## config.mk

```make
export PLATFORM = asap7
export DESIGN_NAME = inst_prefetch_buf
export DESIGN_NICKNAME = d
export VERILOG_FILES = /design/src/rtl/inst_prefetch_buf_pkg.sv /design/src/rtl/inst_prefetch_buf_fifo.sv /design/src/rtl/inst_prefetch_buf.sv
export SDC_FILE = /design/constraint.sdc
export NUM_CORES = 1
export LEC_CHECK = 0
export BUFFER_PORTS_ARGS = -buffer_cell BUFx2_ASAP7_75t_R
export CAP_MARGIN = 40
export CORE_MARGIN = 1
export CORE_UTILIZATION = 50
export CORNER = TC
export CTS_CLUSTER_SIZE = 40
export DETAILED_ROUTE_END_ITERATION = 6
export HOLD_SLACK_MARGIN = 10.0
export PLACE_DENSITY = 0.71
export SYNTH_ARGS = -nofsm -noshare
export SYNTH_HDL_FRONTEND = slang
export SYNTH_SLANG_ARGS = --single-unit
```

## constraint.sdc

```tcl
# times in ps, capacitances in fF
create_clock -name clk -period 380 [get_ports clk]
set_clock_uncertainty 15 [all_clocks]
set_input_delay 19 -clock clk [delete_from_list [all_inputs] [get_ports clk]]
set_output_delay 19 -clock clk [all_outputs]
set_load 2 [all_outputs]
```

## src/rtl/inst_prefetch_buf_pkg.sv

```systemverilog
// Shared types and constants for the instruction prefetch unit.
// Holds the fetch FSM encoding, the FIFO entry width and the PC increment helper.
package inst_prefetch_buf_pkg;

   typedef enum logic [1:0] {
      StIdle = 2'd0,
      StWait = 2'd1,
      StDrop = 2'd2
   } fetch_state_e;

   localparam logic [31:0] DEFAULT_RESET_PC = 32'h0000_0000;

   // FIFO entry layout: {pc[31:2], instruction}
   localparam int unsigned EntryW = 62;

   function automatic logic [29:0] pc_incr(input logic [29:0] pc);
      return pc + 30'd1;
   endfunction

endpackage

```

## src/rtl/inst_prefetch_buf_fifo.sv

```systemverilog
// DEPTH-entry FIFO with synchronous write and asynchronous head read.
// A clear overrides any push or pop in the same cycle.
module inst_fifo
   import inst_prefetch_buf_pkg::*;
#(
   parameter int unsigned DEPTH = 4
) (
   input  logic                     clk,
   input  logic                     rst_n,
   input  logic                     clear_i,
   input  logic                     push_i,
   input  logic                     pop_i,
   input  logic [EntryW-1:0]        wdata_i,
   output logic [EntryW-1:0]        head_o,
   output logic [$clog2(DEPTH):0]   count_o
);

   localparam int unsigned AW = $clog2(DEPTH);
   localparam logic [AW:0] FullCount = (AW + 1)'(DEPTH);

   logic [AW-1:0]     wr_ptr_q, wr_ptr_d;
   logic [AW-1:0]     rd_ptr_q, rd_ptr_d;
   logic [AW:0]       count_q, count_d;
   logic [EntryW-1:0] mem_q [DEPTH];
   logic              do_push, do_pop;

   always_comb begin
      do_push  = push_i & ~clear_i & (count_q != FullCount);
      do_pop   = pop_i & ~clear_i & (count_q != '0);
      wr_ptr_d = wr_ptr_q;
      rd_ptr_d = rd_ptr_q;
      count_d  = count_q;
      if (clear_i) begin
         wr_ptr_d = '0;
         rd_ptr_d = '0;
         count_d  = '0;
      end else begin
         if (do_push) wr_ptr_d = wr_ptr_q + AW'(1);
         if (do_pop)  rd_ptr_d = rd_ptr_q + AW'(1);
         if (do_push && !do_pop)      count_d = count_q + (AW + 1)'(1);
         else if (!do_push && do_pop) count_d = count_q - (AW + 1)'(1);
      end
   end

   always_ff @(posedge clk or negedge rst_n) begin
      if (!rst_n) begin
         wr_ptr_q <= '0;
         rd_ptr_q <= '0;
         count_q  <= '0;
      end else begin
         wr_ptr_q <= wr_ptr_d;
         rd_ptr_q <= rd_ptr_d;
         count_q  <= count_d;
      end
   end

   always_ff @(posedge clk or negedge rst_n) begin
      if (!rst_n) begin
         for (int i = 0; i < DEPTH; i++) mem_q[i] <= '0;
      end else if (do_push) begin
         mem_q[wr_ptr_q] <= wdata_i;
      end
   end

   assign head_o  = mem_q[rd_ptr_q];
   assign count_o = count_q;

endmodule

```

## src/rtl/inst_prefetch_buf.sv

```systemverilog
// Instruction prefetch unit: keeps a DEPTH-entry FIFO of sequential words filled
// from the instruction bus with one request in flight, and supports redirect at any time.
module inst_prefetch_buf
   import inst_prefetch_buf_pkg::*;
#(
   parameter int unsigned DEPTH    = 4,
   parameter logic [31:0] RESET_PC = DEFAULT_RESET_PC
) (
   input  logic        clk,
   input  logic        rst_n,
   input  logic        fetch_en,
   input  logic        flush,
   input  logic [29:0] flush_pc,
   input  logic        inst_take,
   output logic        inst_valid,
   output logic [31:0] inst,
   output logic [29:0] inst_pc,
   output logic        imr_run,
   output logic        i_read_req,
   output logic        i_read_w,
   output logic        i_read_hw,
   output logic [31:0] i_read_adr,
   input  logic        i_read_valid,
   input  logic [31:0] i_read_data
);

   localparam int unsigned AW = $clog2(DEPTH);
   localparam logic [AW+1:0] CreditLimit = (AW + 2)'(DEPTH);

   fetch_state_e      state_q, state_d;
   logic [29:0]       fetch_pc_q, fetch_pc_d;
   logic [AW:0]       count;
   logic [EntryW-1:0] head;
   logic [AW+1:0]     credit_used;
   logic              outstanding;
   logic              push, pop;

   always_ff @(posedge clk or negedge rst_n) begin
      if (!rst_n) begin
         state_q    <= StIdle;
         fetch_pc_q <= RESET_PC[31:2];
      end else begin
         state_q    <= state_d;
         fetch_pc_q <= fetch_pc_d;
      end
   end

   always_comb begin
      state_d = state_q;
      unique case (state_q)
         StIdle: if (i_read_req) state_d = StWait;
         StWait: begin
            if (flush)             state_d = i_read_valid ? StIdle : StDrop;
            else if (i_read_valid) state_d = StIdle;
         end
         StDrop: if (i_read_valid) state_d = StIdle;
         default: state_d = StIdle;
      endcase
   end

   // Every request reserves a slot, so an accepted response can never overflow.
   always_comb begin
      outstanding = (state_q != StIdle);
      credit_used = {1'b0, count} + {{(AW + 1){1'b0}}, outstanding};
      i_read_req  = 1'b0;
      if (state_q == StIdle) i_read_req = fetch_en & ~flush & (credit_used < CreditLimit);
      imr_run     = i_read_req | outstanding;
   end

   always_comb begin
      push       = (state_q == StWait) & i_read_valid & ~flush;
      pop        = inst_take & inst_valid & ~flush;
      fetch_pc_d = fetch_pc_q;
      if (flush)     fetch_pc_d = flush_pc;
      else if (push) fetch_pc_d = pc_incr(fetch_pc_q);
   end

   inst_fifo #(
      .DEPTH (DEPTH)
   ) u_fifo (
      .clk     (clk),
      .rst_n   (rst_n),
      .clear_i (flush),
      .push_i  (push),
      .pop_i   (pop),
      .wdata_i ({fetch_pc_q, i_read_data}),
      .head_o  (head),
      .count_o (count)
   );

   assign inst_valid = (count != '0);
   assign inst       = head[31:0];
   assign inst_pc    = head[61:32];
   assign i_read_w   = 1'b1;
   assign i_read_hw  = 1'b0;
   assign i_read_adr = {fetch_pc_q, 2'b00};

endmodule

```

Word level (Yosys, flattened, before mapping)
Index checks and enable logic that the tools add are counted.

Add/subtract/negate cells: 6. Equal/unequal tests: 4. Mux-type cells: 21. Reductions and logical operators: 12. Order comparisons: 4. Bitwise operators: 14.

Operator list (count): 248-bit bitwise mux (1); 62-bit two-way mux (3); 62-bit binary-select mux with 2-bit select (1); 62-bit demux with 2-bit select (1); 30-bit two-way mux (2); 30-bit by 1-bit adder with 30-bit output (second input constant) (1); 2-bit two-way mux (8); 1-bit AND (10); 3-bit two-way mux (3); 2-bit nonzero test (4); 3-bit greater-or-equal comparator (second input constant) (2); 2-bit inverter with 3-bit output (2); 2-bit one-hot mux with 3 select lines (1); 3-bit nonzero test (2); 2-bit by 1-bit adder with 2-bit output (second input constant) (2); 3-bit by 1-bit adder with 4-bit output (1); 4-bit by 3-bit less-than comparator with 1-bit output (second input constant) (1); 3-bit by 1-bit adder with 3-bit output (second input constant) (1); 1-bit logical AND (3); 3-bit by 1-bit less-than comparator with 1-bit output (second input constant) (1); 3-bit inequality test (second input constant) (1); 3-bit by 1-bit subtractor with 3-bit output (second input constant) (1); 2-bit by 1-bit equality test with 1-bit output (second input constant) (1); 2-bit equality test (second input constant) (1); other kinds (6) (7).

Output and inout bits: 99. Flip-flop bits (word level): 287. Input port bits: 68.

Longest topological paths before layout
Gate-level depths: netlist of the first run.

Depth after elaboration: 10. Gate-level depth with buffers: 8. Depth with buffers taken out: 5.

Modules after synthesis
From an unflattened synthesis of the first run, not the netlist that was laid out.

Cell total of the unflattened synthesis: 1657. Area total of the unflattened synthesis: 232.464 µm².

By module, submodules not included: inst_fifo (cells each 1419, area an instance 201.102 µm², times used 1); inst_prefetch_buf (cells each 238, area an instance 31.362 µm², times used 1).

Least setup slack after synthesis of the first run
OpenSTA, ideal clock, no wires.

Kind: register to register. Start point: register state_q[1]. End point: register u_fifo.mem_q[50] (netlist name). Stages on the path, launching flop included: 8. Path buffers: 2. Path slack: 67.6 ps. Required time: 346.0 ps. Setup time: 19.0 ps. Arrival time: 278.5 ps. Period minus slack after synthesis: 312.4 ps. Cells stage by stage: DFFASRHQNx1 -> INVx1 -> OR4x1 -> OR4x1 -> BUFx3 -> BUFx3 -> NAND2x1 -> OA21x2.

Longest elaborated chain between the ends: 5.

Ends and longest elaborated chain: start: declaration (RTL line inst_prefetch_buf.sv:30) `fetch_state_e state_q, state_d;`; start signal: assignment (RTL line inst_prefetch_buf.sv:40) `state_q <= StIdle;`; start signal: assignment (RTL line inst_prefetch_buf.sv:43) `state_q <= state_d;`; 2-bit by 1-bit equality test with 1-bit output (RTL line inst_prefetch_buf.sv:71) `push = (state_q == StWait) & i_read_valid & ~flush;`; 1-bit AND (2 in series) (RTL line inst_prefetch_buf.sv:71); 1-bit AND (2 in series) (RTL line inst_prefetch_buf_fifo.sv:28) `do_push = push_i & ~clear_i & (count_q != FullCount);`; end signal: indexed assignment (RTL line inst_prefetch_buf_fifo.sv:61) `mem_q[wr_ptr_q] <= wdata_i;`; end: declaration (RTL line inst_prefetch_buf_fifo.sv:24) `logic [EntryW-1:0] mem_q [DEPTH];`.

No other way between the ends. A chain may end at the register's enable or synchronous reset.

Worst setup path in the final report of the first run
Start point: register u_fifo.rd_ptr_q[0]. End point: output inst[10].

Longest elaborated chain between the ends: 4.

Ends and longest elaborated chain: start: declaration (RTL line inst_prefetch_buf_fifo.sv:22) `logic [AW-1:0] rd_ptr_q, rd_ptr_d;`; start signal: assignment (RTL line inst_prefetch_buf_fifo.sv:52) `rd_ptr_q <= rd_ptr_d;`; 2-bit inverter with 3-bit output (not written as such) (RTL line inst_prefetch_buf_fifo.sv:65) `assign head_o = mem_q[rd_ptr_q];`; 62-bit binary-select mux with 2-bit select (RTL line inst_prefetch_buf_fifo.sv:65); 62-bit two-way mux (not written as such) (2 in series) (RTL line inst_prefetch_buf_fifo.sv:65); end: declaration (RTL line inst_prefetch_buf.sv:16) `output logic [31:0] inst,`.

No other way between the ends. The select of a mux whose other input is x is not followed.

==> results of run 1 <==
-- path summary, 6_finish.rpt --
check                      cells after the start                            from                             to
hold reg to reg                                2    u_fifo.mem_q[48]$_DFFE_PN0P_   u_fifo.mem_q[48]$_DFFE_PN0P_
setup / recovery                               5  u_fifo.rd_ptr_q[0]$_DFFE_PN0P_                       inst[10]
min in group asynchronous                      8                           rst_n   u_fifo.mem_q[42]$_DFFE_PN0P_
max in group asynchronous                      9                           rst_n  u_fifo.mem_q[103]$_DFFE_PN0P_
setup reg to reg                               8          state_q[1]$_DFFE_PN0P_     fetch_pc_q[26]$_DFFE_PN0P_
hold / removal                                 7                 i_read_data[12]   u_fifo.mem_q[74]$_DFFE_PN0P_
-- cells in the mapped netlist (8+ instances only) --
cell type | number | share of area [%]
DFFASRHQNx1 | 287 | 49
AO21x1 | 275 | 11
NAND2x1 | 190 | 7.6
INVx1 | 170 | 3.4
NOR2x1 | 139 | 5.5
OA21x2 | 123 | 5.7
BUFx2 | 92 | 3.0
AND2x2 | 78 | 3.1
OA211x2 | 70 | 3.7
OR4x1 | 28 | 1.3
OR3x1 | 18 | 0.72
BUFx3 | 13 | 0.52
OR2x2 | 12 | 0.48
AND3x1 | 11 | 0.44
XNOR2x2 | 9 | 0.66
OR5x1 | 8 | 0.42
-- tightest hold or removal path: cells and delay by family --
kind | cells | cell delay, ps
AO/OA/AOI/OAI | 1 | 21
buffers and inverters | 6 | 103
-- cell type report --
class                           count  area share, %
Timing Repair inverter              1        0.02046
Tap cell                          154          1.575
Sequential cell                   287          38.17
Inverter                          170          2.624
Clock buffer                       58          3.084
Multi-Input combinational cell    999          33.46
Tie cell                          291          4.465
Clock inverter                      2        0.05627
Timing Repair Buffer              587          16.54
-- layer usage --
layer  GRT usage [%]  wire length, um  share of wire (%)  vias to the layer above
M7           0.07417                3              0.055                        -
M6           0.02339                1              0.018                        2
M5             2.670              142                2.6                        2
M4             2.924              685                 13                      161
M3             25.45             2775                 51                     1320
M2             27.54             1860                 34                     9660
M1                 -                -                  -                     6471
-- state kept, by name, indices dropped and copies added (netlist names) --
signal	flops
u_fifo.count_o	3
u_fifo.rd_ptr_q	2
u_fifo.wr_ptr_q	2
fetch_pc_q	30
u_fifo.mem_q	248
state_q	2
-- per-stage QoR --
step                total power [uW]  hold slack (ps)
CTS                             2428            10.24
finish                          2442            17.28
detailed placement              1602            25.32
floorplan                       1440           -17.16
global placement                1596            26.88
global route                    2521            10.19
-- report_power, final --
| group | leakage (uW) | total [uW] | switching [uW] | internal (uW) |
|---|---|---|---|---|
| clock | 0.0118 | 751 | 318 | 433 |
| combinational | 0.161 | 710 | 317 | 393 |
| sequential | 0.0527 | 981 | 84.2 | 897 |
-- cell families (layout without fill, tap and decap cells) --
logic type,Yosys count,after routing,share of synthesized area (%)
buffers and inverters,286,818,7.571
AO/OA/AOI/OAI,493,493,21.91
other,2,291,0.03978
flip-flops,287,287,49.47
AND/OR/NAND/NOR,492,492,19.95
XOR/XNOR,14,14,1.054
-- what timing repair did --
action / in CTS / in global routing
pin swaps: 0 / 22
hold buffers: 380 / 4
setup buffers: 1 / 5
hold endpoints to repair: 454 / 5
endpoints found under the setup margin: 62 / 62
cloned: 1 / 7
==> results.sh, run 1 <==
export IMPL_status="finished, violations left"
export IMPL_violations="negative setup slack"
export IMPL_finalSetupViolCount=4
export IMPL_cp_arrival_ps=354
export IMPL_cpLargestDelayFamily="buffers and inverters"
export IMPL_start_util_pct=50.62
export IMPL_crit_fanout=33
export IMPL_num_vias=17616
export IMPL_dp_slack_ps=45.30
export IMPL_cts_buffer_depth=3
export IMPL_area_delta_synth_final_pct=29.61
export IMPL_crit_slowest_cell="DFFASRHQNx1"
export IMPL_first_global_vias=16266
export IMPL_fp_dieH_um=22.97
export IMPL_maxCapViolCount=0
export IMPL_die_w_um=22.97
export IMPL_multi_input_area_um2=95.38
export IMPL_place_area_um2=243.9
export IMPL_coreArea_um2=434.5
export IMPL_antenna_left=0
export IMPL_die_area_um2=527.7
export IMPL_cts_root_buf="BUFx4"
export IMPL_fin_util_pct=65.61
export IMPL_final_cells=2549
export IMPL_cp_cell_sequence="BUFx6f -> BUFx24 -> OA211x2 -> AO21x1 -> BUFx2"
export IMPL_synth_seq_area_share_pct=49.47
export IMPL_critPathLaunchType="flop"
export IMPL_worst_pin_slew_ps=222.4
export IMPL_cp_num_buf_inv=3
export IMPL_ys_ff_latch=287
export IMPL_port_buffers=162
export IMPL_grt_max_degree=131
export IMPL_fmax_ghz=2.578
export IMPL_post_drt_wl_per_cell_um=2.145
export IMPL_clkLatencyLatePin_ps=99
export IMPL_h_tree_depth=2
export IMPL_numCtsBuffers=37
export IMPL_ios=167
export IMPL_ff2ff_setup_slack_ps=11
export IMPL_yosysWarningCount=1
export IMPL_synth_main_ff_cell="DFFASRHQNx1"
export IMPL_grt_pass1_wl_um=8339
export IMPL_worst_ep_required_time_ps=346
export IMPL_rows=77
export IMPL_rsz0062_at_grt="true"
export IMPL_async_flop_share_pct=100.0
export IMPL_grtUsageTotal_pct=11.99
export IMPL_cts_tree="done"
export IMPL_synth_cells=1574
export IMPL_regArea_um2=108.8
export IMPL_layout_min_cycle_time_ps=387.8
export IMPL_final_area_um2=285.0
export IMPL_gp_congestion=0.5365
export IMPL_layout_commonest_cell="BUFx2"
export IMPL_layout_setup_ws_ps=-7.846
export IMPL_syn_cell_area_um2=219.9
export IMPL_peakVddDrop_uv=3581
export IMPL_slew_viol_final=0
export IMPL_powerDensity_nw_per_um2=8567
export IMPL_drc=0
export IMPL_drtPass1Iterations=4
export IMPL_slowest_delay_ps=68
export IMPL_leakagePower_uw=0.2256
export IMPL_wl_um=5468
export IMPL_diodes=0
export IMPL_crit_type="flop to primary output"
export IMPL_tns_ps=-27.23
export IMPL_max_slew_margin_rel_pct=30.49
export IMPL_synth_cell_type_count=34
export IMPL_report_final_hold_viol_count=0
export IMPL_drt_initial_drc_count=382
export IMPL_drt_vias_per_instance=6.911
export IMPL_cts_num_sinks=287
export IMPL_placed_cells=2091
export IMPL_nets=2442
export IMPL_period_share_pct=102.1
export IMPL_hpwl_um=2996
export IMPL_layout_common_cells="BUFx2, TIEHIx1, DFFASRHQNx1"
export IMPL_clk_pin_slew_ps=15
export IMPL_synth_area_per_cell_um2=0.1397
export IMPL_hold_class="primary input to flop"
export IMPL_drive_gt1_share_pct=40.08
export IMPL_fillCellCount=2173
export IMPL_worstSetupEndpointType="primary output"
export IMPL_grt_overflow=0
(Power assumes the default switching activity.)
==> run 2: changes to the inputs <==
--- a/config.mk
+++ b/config.mk
@@ -10,10 +10,9 @@
 export CORE_MARGIN = 1
 export CORE_UTILIZATION = 50
 export CORNER = TC
-export CTS_CLUSTER_SIZE = 40
 export DETAILED_ROUTE_END_ITERATION = 6
 export HOLD_SLACK_MARGIN = 10.0
-export PLACE_DENSITY = 0.71
+export PLACE_DENSITY = 0.77
 export SYNTH_ARGS = -nofsm -noshare
 export SYNTH_HDL_FRONTEND = slang
 export SYNTH_SLANG_ARGS = --single-unit
==> results.sh, run 2 (same netlist as run 1, synthesis figures left out) <==
export IMPL_status="complete, no violations"
export IMPL_top_layer_used="M7"
export IMPL_layout_commonest_cell="BUFx2"
export IMPL_start_util_pct=50.62
export IMPL_cpLargestDelayFamily="buffers and inverters"
export IMPL_gp_congestion=0.5611
export IMPL_grt_max_degree=87
export IMPL_diodes=0
export IMPL_crit_fanout=33
export IMPL_cp_arrival_ps=336
export IMPL_worst_pin_slew_ps=179.3
export IMPL_drc=0
export IMPL_area_delta_synth_final_pct=28.50
export IMPL_max_flop_register="u_fifo.mem_q"
export IMPL_cts_num_sinks=287
export IMPL_port_buffers=162
export IMPL_min_from="i_read_data[17]"
export IMPL_post_drt_wl_per_cell_um=2.153
export IMPL_finalSetupViolCount=0
export IMPL_hpwl_um=2974
export IMPL_fmax_ghz=2.703
export IMPL_worst_ep_required_time_ps=346
export IMPL_m3_length_um=2800
export IMPL_grt_pass1_wl_um=8493
export IMPL_num_vias=17670
export IMPL_clk_pin_slew_ps=15
export IMPL_timing_rr_start="state_q[1]$_DFFE_PN0P_"
export IMPL_drive_gt1_share_pct=39.32
export IMPL_wl_um=5440
export IMPL_crit_slowest_cell="DFFASRHQNx1"
export IMPL_h_tree_depth=2
export IMPL_drtPass1Iterations=4
export IMPL_layout_min_cycle_time_ps=369.9
export IMPL_antenna_left=0
export IMPL_nets=2421
export IMPL_reg2reg_depth=8
export IMPL_maxCapViolCount=0
export IMPL_cts_root_buf="BUFx4"
export IMPL_cts_buffer_depth=3
export IMPL_drt_vias_per_instance=6.992
export IMPL_fin_util_pct=65.05
export IMPL_hold_class="primary input to flop"
export IMPL_cts_tree="done"
export IMPL_first_global_vias=16714
export IMPL_m4RoutedLength_um=743
export IMPL_cp_cell_sequence="BUFx6f -> BUFx24 -> NAND2x2 -> OA211x2 -> AO21x1 -> BUFx2"
export IMPL_numCtsBuffers=36
export IMPL_layout_common_cells="BUFx2, TIEHIx1, DFFASRHQNx1"
export IMPL_worstSetupEndpointType="primary output"
export IMPL_coreArea_um2=434.5
export IMPL_holdPathStages=7
export IMPL_period_share_pct=97.35
export IMPL_rows=77
export IMPL_fillCellCount=1998
export IMPL_slowest_delay_ps=65
export IMPL_die_area_um2=527.7
export IMPL_cp_num_buf_inv=3
export IMPL_ios=167
export IMPL_max_slew_margin_rel_pct=43.97
export IMPL_layout_setup_ws_ps=10.08
export IMPL_peakVddDrop_uv=3766
export IMPL_grtUsageTotal_pct=12.19
export IMPL_critPathLaunchType="flop"
export IMPL_powerDensity_nw_per_um2=8563
export IMPL_final_cells=2527
export IMPL_largest_register_ffs=248
export IMPL_dp_slack_ps=40.64
export IMPL_holdWs_ps=17.53
export IMPL_grt_overflow=0
export IMPL_ff2ff_setup_slack_ps=12
export IMPL_crit_type="flop to primary output"
export IMPL_report_final_hold_viol_count=0
export IMPL_regToRegEndpoint="fetch_pc_q[26]$_DFFE_PN0P_"
export IMPL_holdPathEnd="u_fifo.mem_q[203]$_DFFE_PN0P_"
export IMPL_clkLatencyLatePin_ps=100
export IMPL_fp_dieH_um=22.97
export IMPL_leakagePower_uw=0.2220
export IMPL_m2Wirelength_um=1756
export IMPL_drt_initial_drc_count=529
export IMPL_die_w_um=22.97
export IMPL_placed_cells=2090
export IMPL_slew_viol_final=0
[run 2: layer usage]
metal	vias to the layer above	global-route usage [%]
M1	6428	-
M2	9621	27.96
M3	1473	26.23
M4	144	2.662
M5	2	2.549
M6	2	0.1404
M7	-	0.03179
[run 2: metrics by stage]
step,setup TNS (ps),instance area [um2],total power [uW]
5_1_grt,-5.809,282.6,2494
3_5_place_dp,0,244.1,1603
2_1_floorplan,0,232.6,1440
6_report,0,282.6,2420
3_3_place_gp,0,243.7,1595
4_1_cts,0,280.5,2408
[run 2: cell type report]
cell class / instances / area (um2) / area share, %
sequential: 287 / 108.8 / 38.50
multi-input combinational: 999 / 95.09 / 33.65
timing repair buffer: 567 / 45.33 / 16.04
tie: 291 / 12.73 / 4.504
clock buffer: 57 / 8.558 / 3.028
inverter: 170 / 7.480 / 2.647
tap: 154 / 4.491 / 1.589
clock inverter: 1 / 0.07290 / 0.02580
timing repair inverter: 1 / 0.05832 / 0.02064
[run 2: worst max-delay path by stage]
stage                                              start  slack [ps]                            end  depth (start not counted)
final                     u_fifo.rd_ptr_q[0]$_DFFE_PN0P_          10                    inst_pc[18]                          6
after global routing      u_fifo.rd_ptr_q[0]$_DFFE_PN0P_          -5                    inst_pc[18]                          6
after CTS                 u_fifo.rd_ptr_q[1]$_DFFE_PN0P_         0.9                    inst_pc[23]                          5
after detailed placement          state_q[1]$_DFFE_PN0P_          41  u_fifo.mem_q[235]$_DFFE_PN0P_                          6
after global placement            state_q[1]$_DFFE_PN0P_          50  u_fifo.mem_q[235]$_DFFE_PN0P_                          6
after floorplan                   state_q[1]$_DFFE_PN0P_          68   u_fifo.mem_q[50]$_DFFE_PN0P_                          7
[run 2: worst min-delay path, stage by stage]
cell	delay, ps
BUFx2	15
BUFx2	17
BUFx2	17
BUFx2	17
BUFx2	17
BUFx2	20
AO21x1	21
[run 2: power breakdown]
part           switching (uW)  total (uW)  internal, uW
combinational             317         699           382
sequential               84.8         981           897
clock                     317         740           422
[run 2: what timing repair did]
| item | CTS | global route |
|---|---|---|
| endpoints found under the hold margin | 402 | 0 |
| setup buffers | 4 | 4 |
| endpoints found under the setup margin | 54 | 56 |
| gates cloned | 3 | 4 |
| hold buffers | 364 | 0 |
| pin swaps | 0 | 14 |
==> run 3: changes to the inputs <==
==> constraint.sdc (replaced) <==
# times in ps, capacitances in fF
create_clock -name clk -period 445 [get_ports clk]
set_clock_uncertainty 15 [all_clocks]
set_input_delay 22.25 -clock clk [delete_from_list [all_inputs] [get_ports clk]]
set_output_delay 22.25 -clock clk [all_outputs]
set_load 2 [all_outputs]
==> results.sh, run 3 (same netlist as run 1, synthesis figures left out) <==
export IMPL_drt_vias_per_instance=6.898
export IMPL_maxCapViolCount=0
export IMPL_crit_type="flop to primary output"
export IMPL_wl_um=5208
export IMPL_start_util_pct=50.62
export IMPL_grt_overflow=0
export IMPL_dp_slack_ps=75.78
export IMPL_nets=2412
export IMPL_drtPass1Iterations=4
export IMPL_ff2ff_setup_slack_ps=45
export IMPL_layout_commonest_cell="BUFx2"
export IMPL_port_buffers=162
export IMPL_num_vias=17389
export IMPL_die_area_um2=527.7
export IMPL_worst_ep_required_time_ps=408
export IMPL_slew_viol_final=0
export IMPL_fmax_ghz=2.314
export IMPL_worst_pin_slew_ps=219.2
export IMPL_max_flop_register="u_fifo.mem_q"
export IMPL_grt_pass1_wl_um=8286
export IMPL_min_from="flush_pc[3]"
export IMPL_cts_num_sinks=287
export IMPL_first_global_vias=16512
export IMPL_rsz0062_at_grt="false"
export IMPL_rows=77
export IMPL_worstSetupEndpointType="primary output"
export IMPL_clk_pin_slew_ps=16
export IMPL_fp_dieH_um=22.97
export IMPL_crit_fanout=84
export IMPL_status="complete, no violations"
export IMPL_gp_congestion=0.5507
export IMPL_regToRegEndpoint="u_fifo.mem_q[13]$_DFFE_PN0P_"
export IMPL_h_tree_depth=2
export IMPL_die_w_um=22.97
export IMPL_final_cells=2521
export IMPL_slowest_delay_ps=79
export IMPL_diodes=0
export IMPL_hold_class="primary input to flop"
export IMPL_leakagePower_uw=0.2144
export IMPL_placed_cells=2089
export IMPL_grtUsageTotal_pct=11.85
export IMPL_holdPathStages=7
export IMPL_holdWs_ps=18.00
export IMPL_reg2reg_depth=7
export IMPL_layout_setup_ws_ps=12.82
export IMPL_holdPathEnd="fetch_pc_q[3]$_DFFE_PN0P_"
export IMPL_powerDensity_nw_per_um2=7549
export IMPL_cts_root_buf="BUFx4"
export IMPL_max_slew_margin_rel_pct=31.50
export IMPL_drt_initial_drc_count=454
export IMPL_numCtsBuffers=36
export IMPL_timing_rr_start="state_q[1]$_DFFE_PN0P_"
export IMPL_tns_ps=0
export IMPL_grt_max_degree=119
export IMPL_coreArea_um2=434.5
export IMPL_finalPower_uw=2118
export IMPL_fillCellCount=2038
export IMPL_report_final_hold_viol_count=0
export IMPL_antenna_left=0
export IMPL_period_share_pct=97.12
export IMPL_drive_gt1_share_pct=38.66
export IMPL_largest_register_ffs=248
export IMPL_cp_arrival_ps=395
export IMPL_crit_slowest_cell="DFFASRHQNx1"
export IMPL_cts_tree="done"
export IMPL_drc=0
export IMPL_finalSetupViolCount=0
export IMPL_post_drt_wl_per_cell_um=2.066
export IMPL_cts_buffer_depth=3
export IMPL_hpwl_um=2952
export IMPL_layout_min_cycle_time_ps=432.2
export IMPL_postCtsSetupRepairBufs=0
export IMPL_area_delta_synth_final_pct=27.56
export IMPL_cp_cell_sequence="BUFx6f -> OA211x2 -> AO21x1 -> BUFx2"
export IMPL_clkLatencyLatePin_ps=100
export IMPL_layout_common_cells="BUFx2, TIEHIx1, DFFASRHQNx1"
export IMPL_ios=167
export IMPL_peakVddDrop_uv=3667
export IMPL_critPathLaunchType="flop"
[run 3: changes by cell type in the layout (fill, tap and decap cells not counted), moves of 2 or more]
cell     previous run  this run
BUFx6f             11         9
NAND2x2            12         0
BUFx8              37        40
INVx3               1         5
BUFx3              19        12
NAND2x1           178       190
BUFx16f             5         2
[run 3: critical path: cells and delay by family, from the launching register on]
family                 cells  cell delay, ps
DFF                        1              79
buffers and inverters      2              70
AOI/OAI and AO/OA          2              95
[run 3: layout make-up]
cell class | instances | area [um2] | area share, %
Clock inverter | 4 | 0.2916 | 0.1039
Multi-Input combinational cell | 999 | 94.39 | 33.65
Tie cell | 291 | 12.73 | 4.537
Inverter | 170 | 7.465 | 2.661
Clock buffer | 57 | 9.302 | 3.316
Sequential cell | 287 | 108.8 | 38.78
Tap cell | 154 | 4.491 | 1.601
Timing Repair Buffer | 559 | 43.07 | 15.35
[run 3: report_power, final]
group          switching, uW  internal (uW)  leakage, uW
Sequential              72.8            765       0.0527
Clock                    280            402       0.0129
Combinational            269            328        0.149
[run 3: routing by layer]
| metal | vias to the layer above | GRT usage [%] | wire (um) |
|---|---|---|---|
| M1 | 6412 | - | - |
| M2 | 9469 | 26.69 | 1664 |
| M3 | 1357 | 25.68 | 2713 |
| M4 | 151 | 3.274 | 702 |
| M5 | 0 | 2.118 | 128 |
| M6 | 0 | 0 | 0 |
| M7 | - | 0 | 0 |
[run 3: worst max path at each step]
stage,start,endpoint,slack [ps],cells after the start
6_report,u_fifo.rd_ptr_q[0]$_DFFE_PN0P_,inst[14],13,4
3_3_place_gp,state_q[1]$_DFFE_PN0P_,u_fifo.mem_q[45]$_DFFE_PN0P_,83,6
3_5_place_dp,state_q[1]$_DFFE_PN0P_,u_fifo.mem_q[53]$_DFFE_PN0P_,76,6
5_1_grt,u_fifo.rd_ptr_q[0]$_DFFE_PN0P_,inst_pc[17],0.9,5
4_1_cts,u_fifo.rd_ptr_q[1]$_DFFE_PN0P_,inst_pc[0],11,4
2_1_floorplan,state_q[1]$_DFFE_PN0P_,u_fifo.mem_q[50]$_DFFE_PN0P_,133,7
[run 3: per-stage QoR]
stage	util [%]	area [um2]
after detailed placement	56.05	243.5
after CTS	64.46	280.1
final	64.57	280.5
after global placement	55.80	242.4
after floorplan	-	232.6
after global routing	64.57	280.5
[run 3: what timing repair did]
action | CTS | global route
resized for setup | 0 | 2
endpoints found under the setup margin | 0 | 22
endpoints found under the hold margin | 454 | 0
hold buffers | 370 | 0
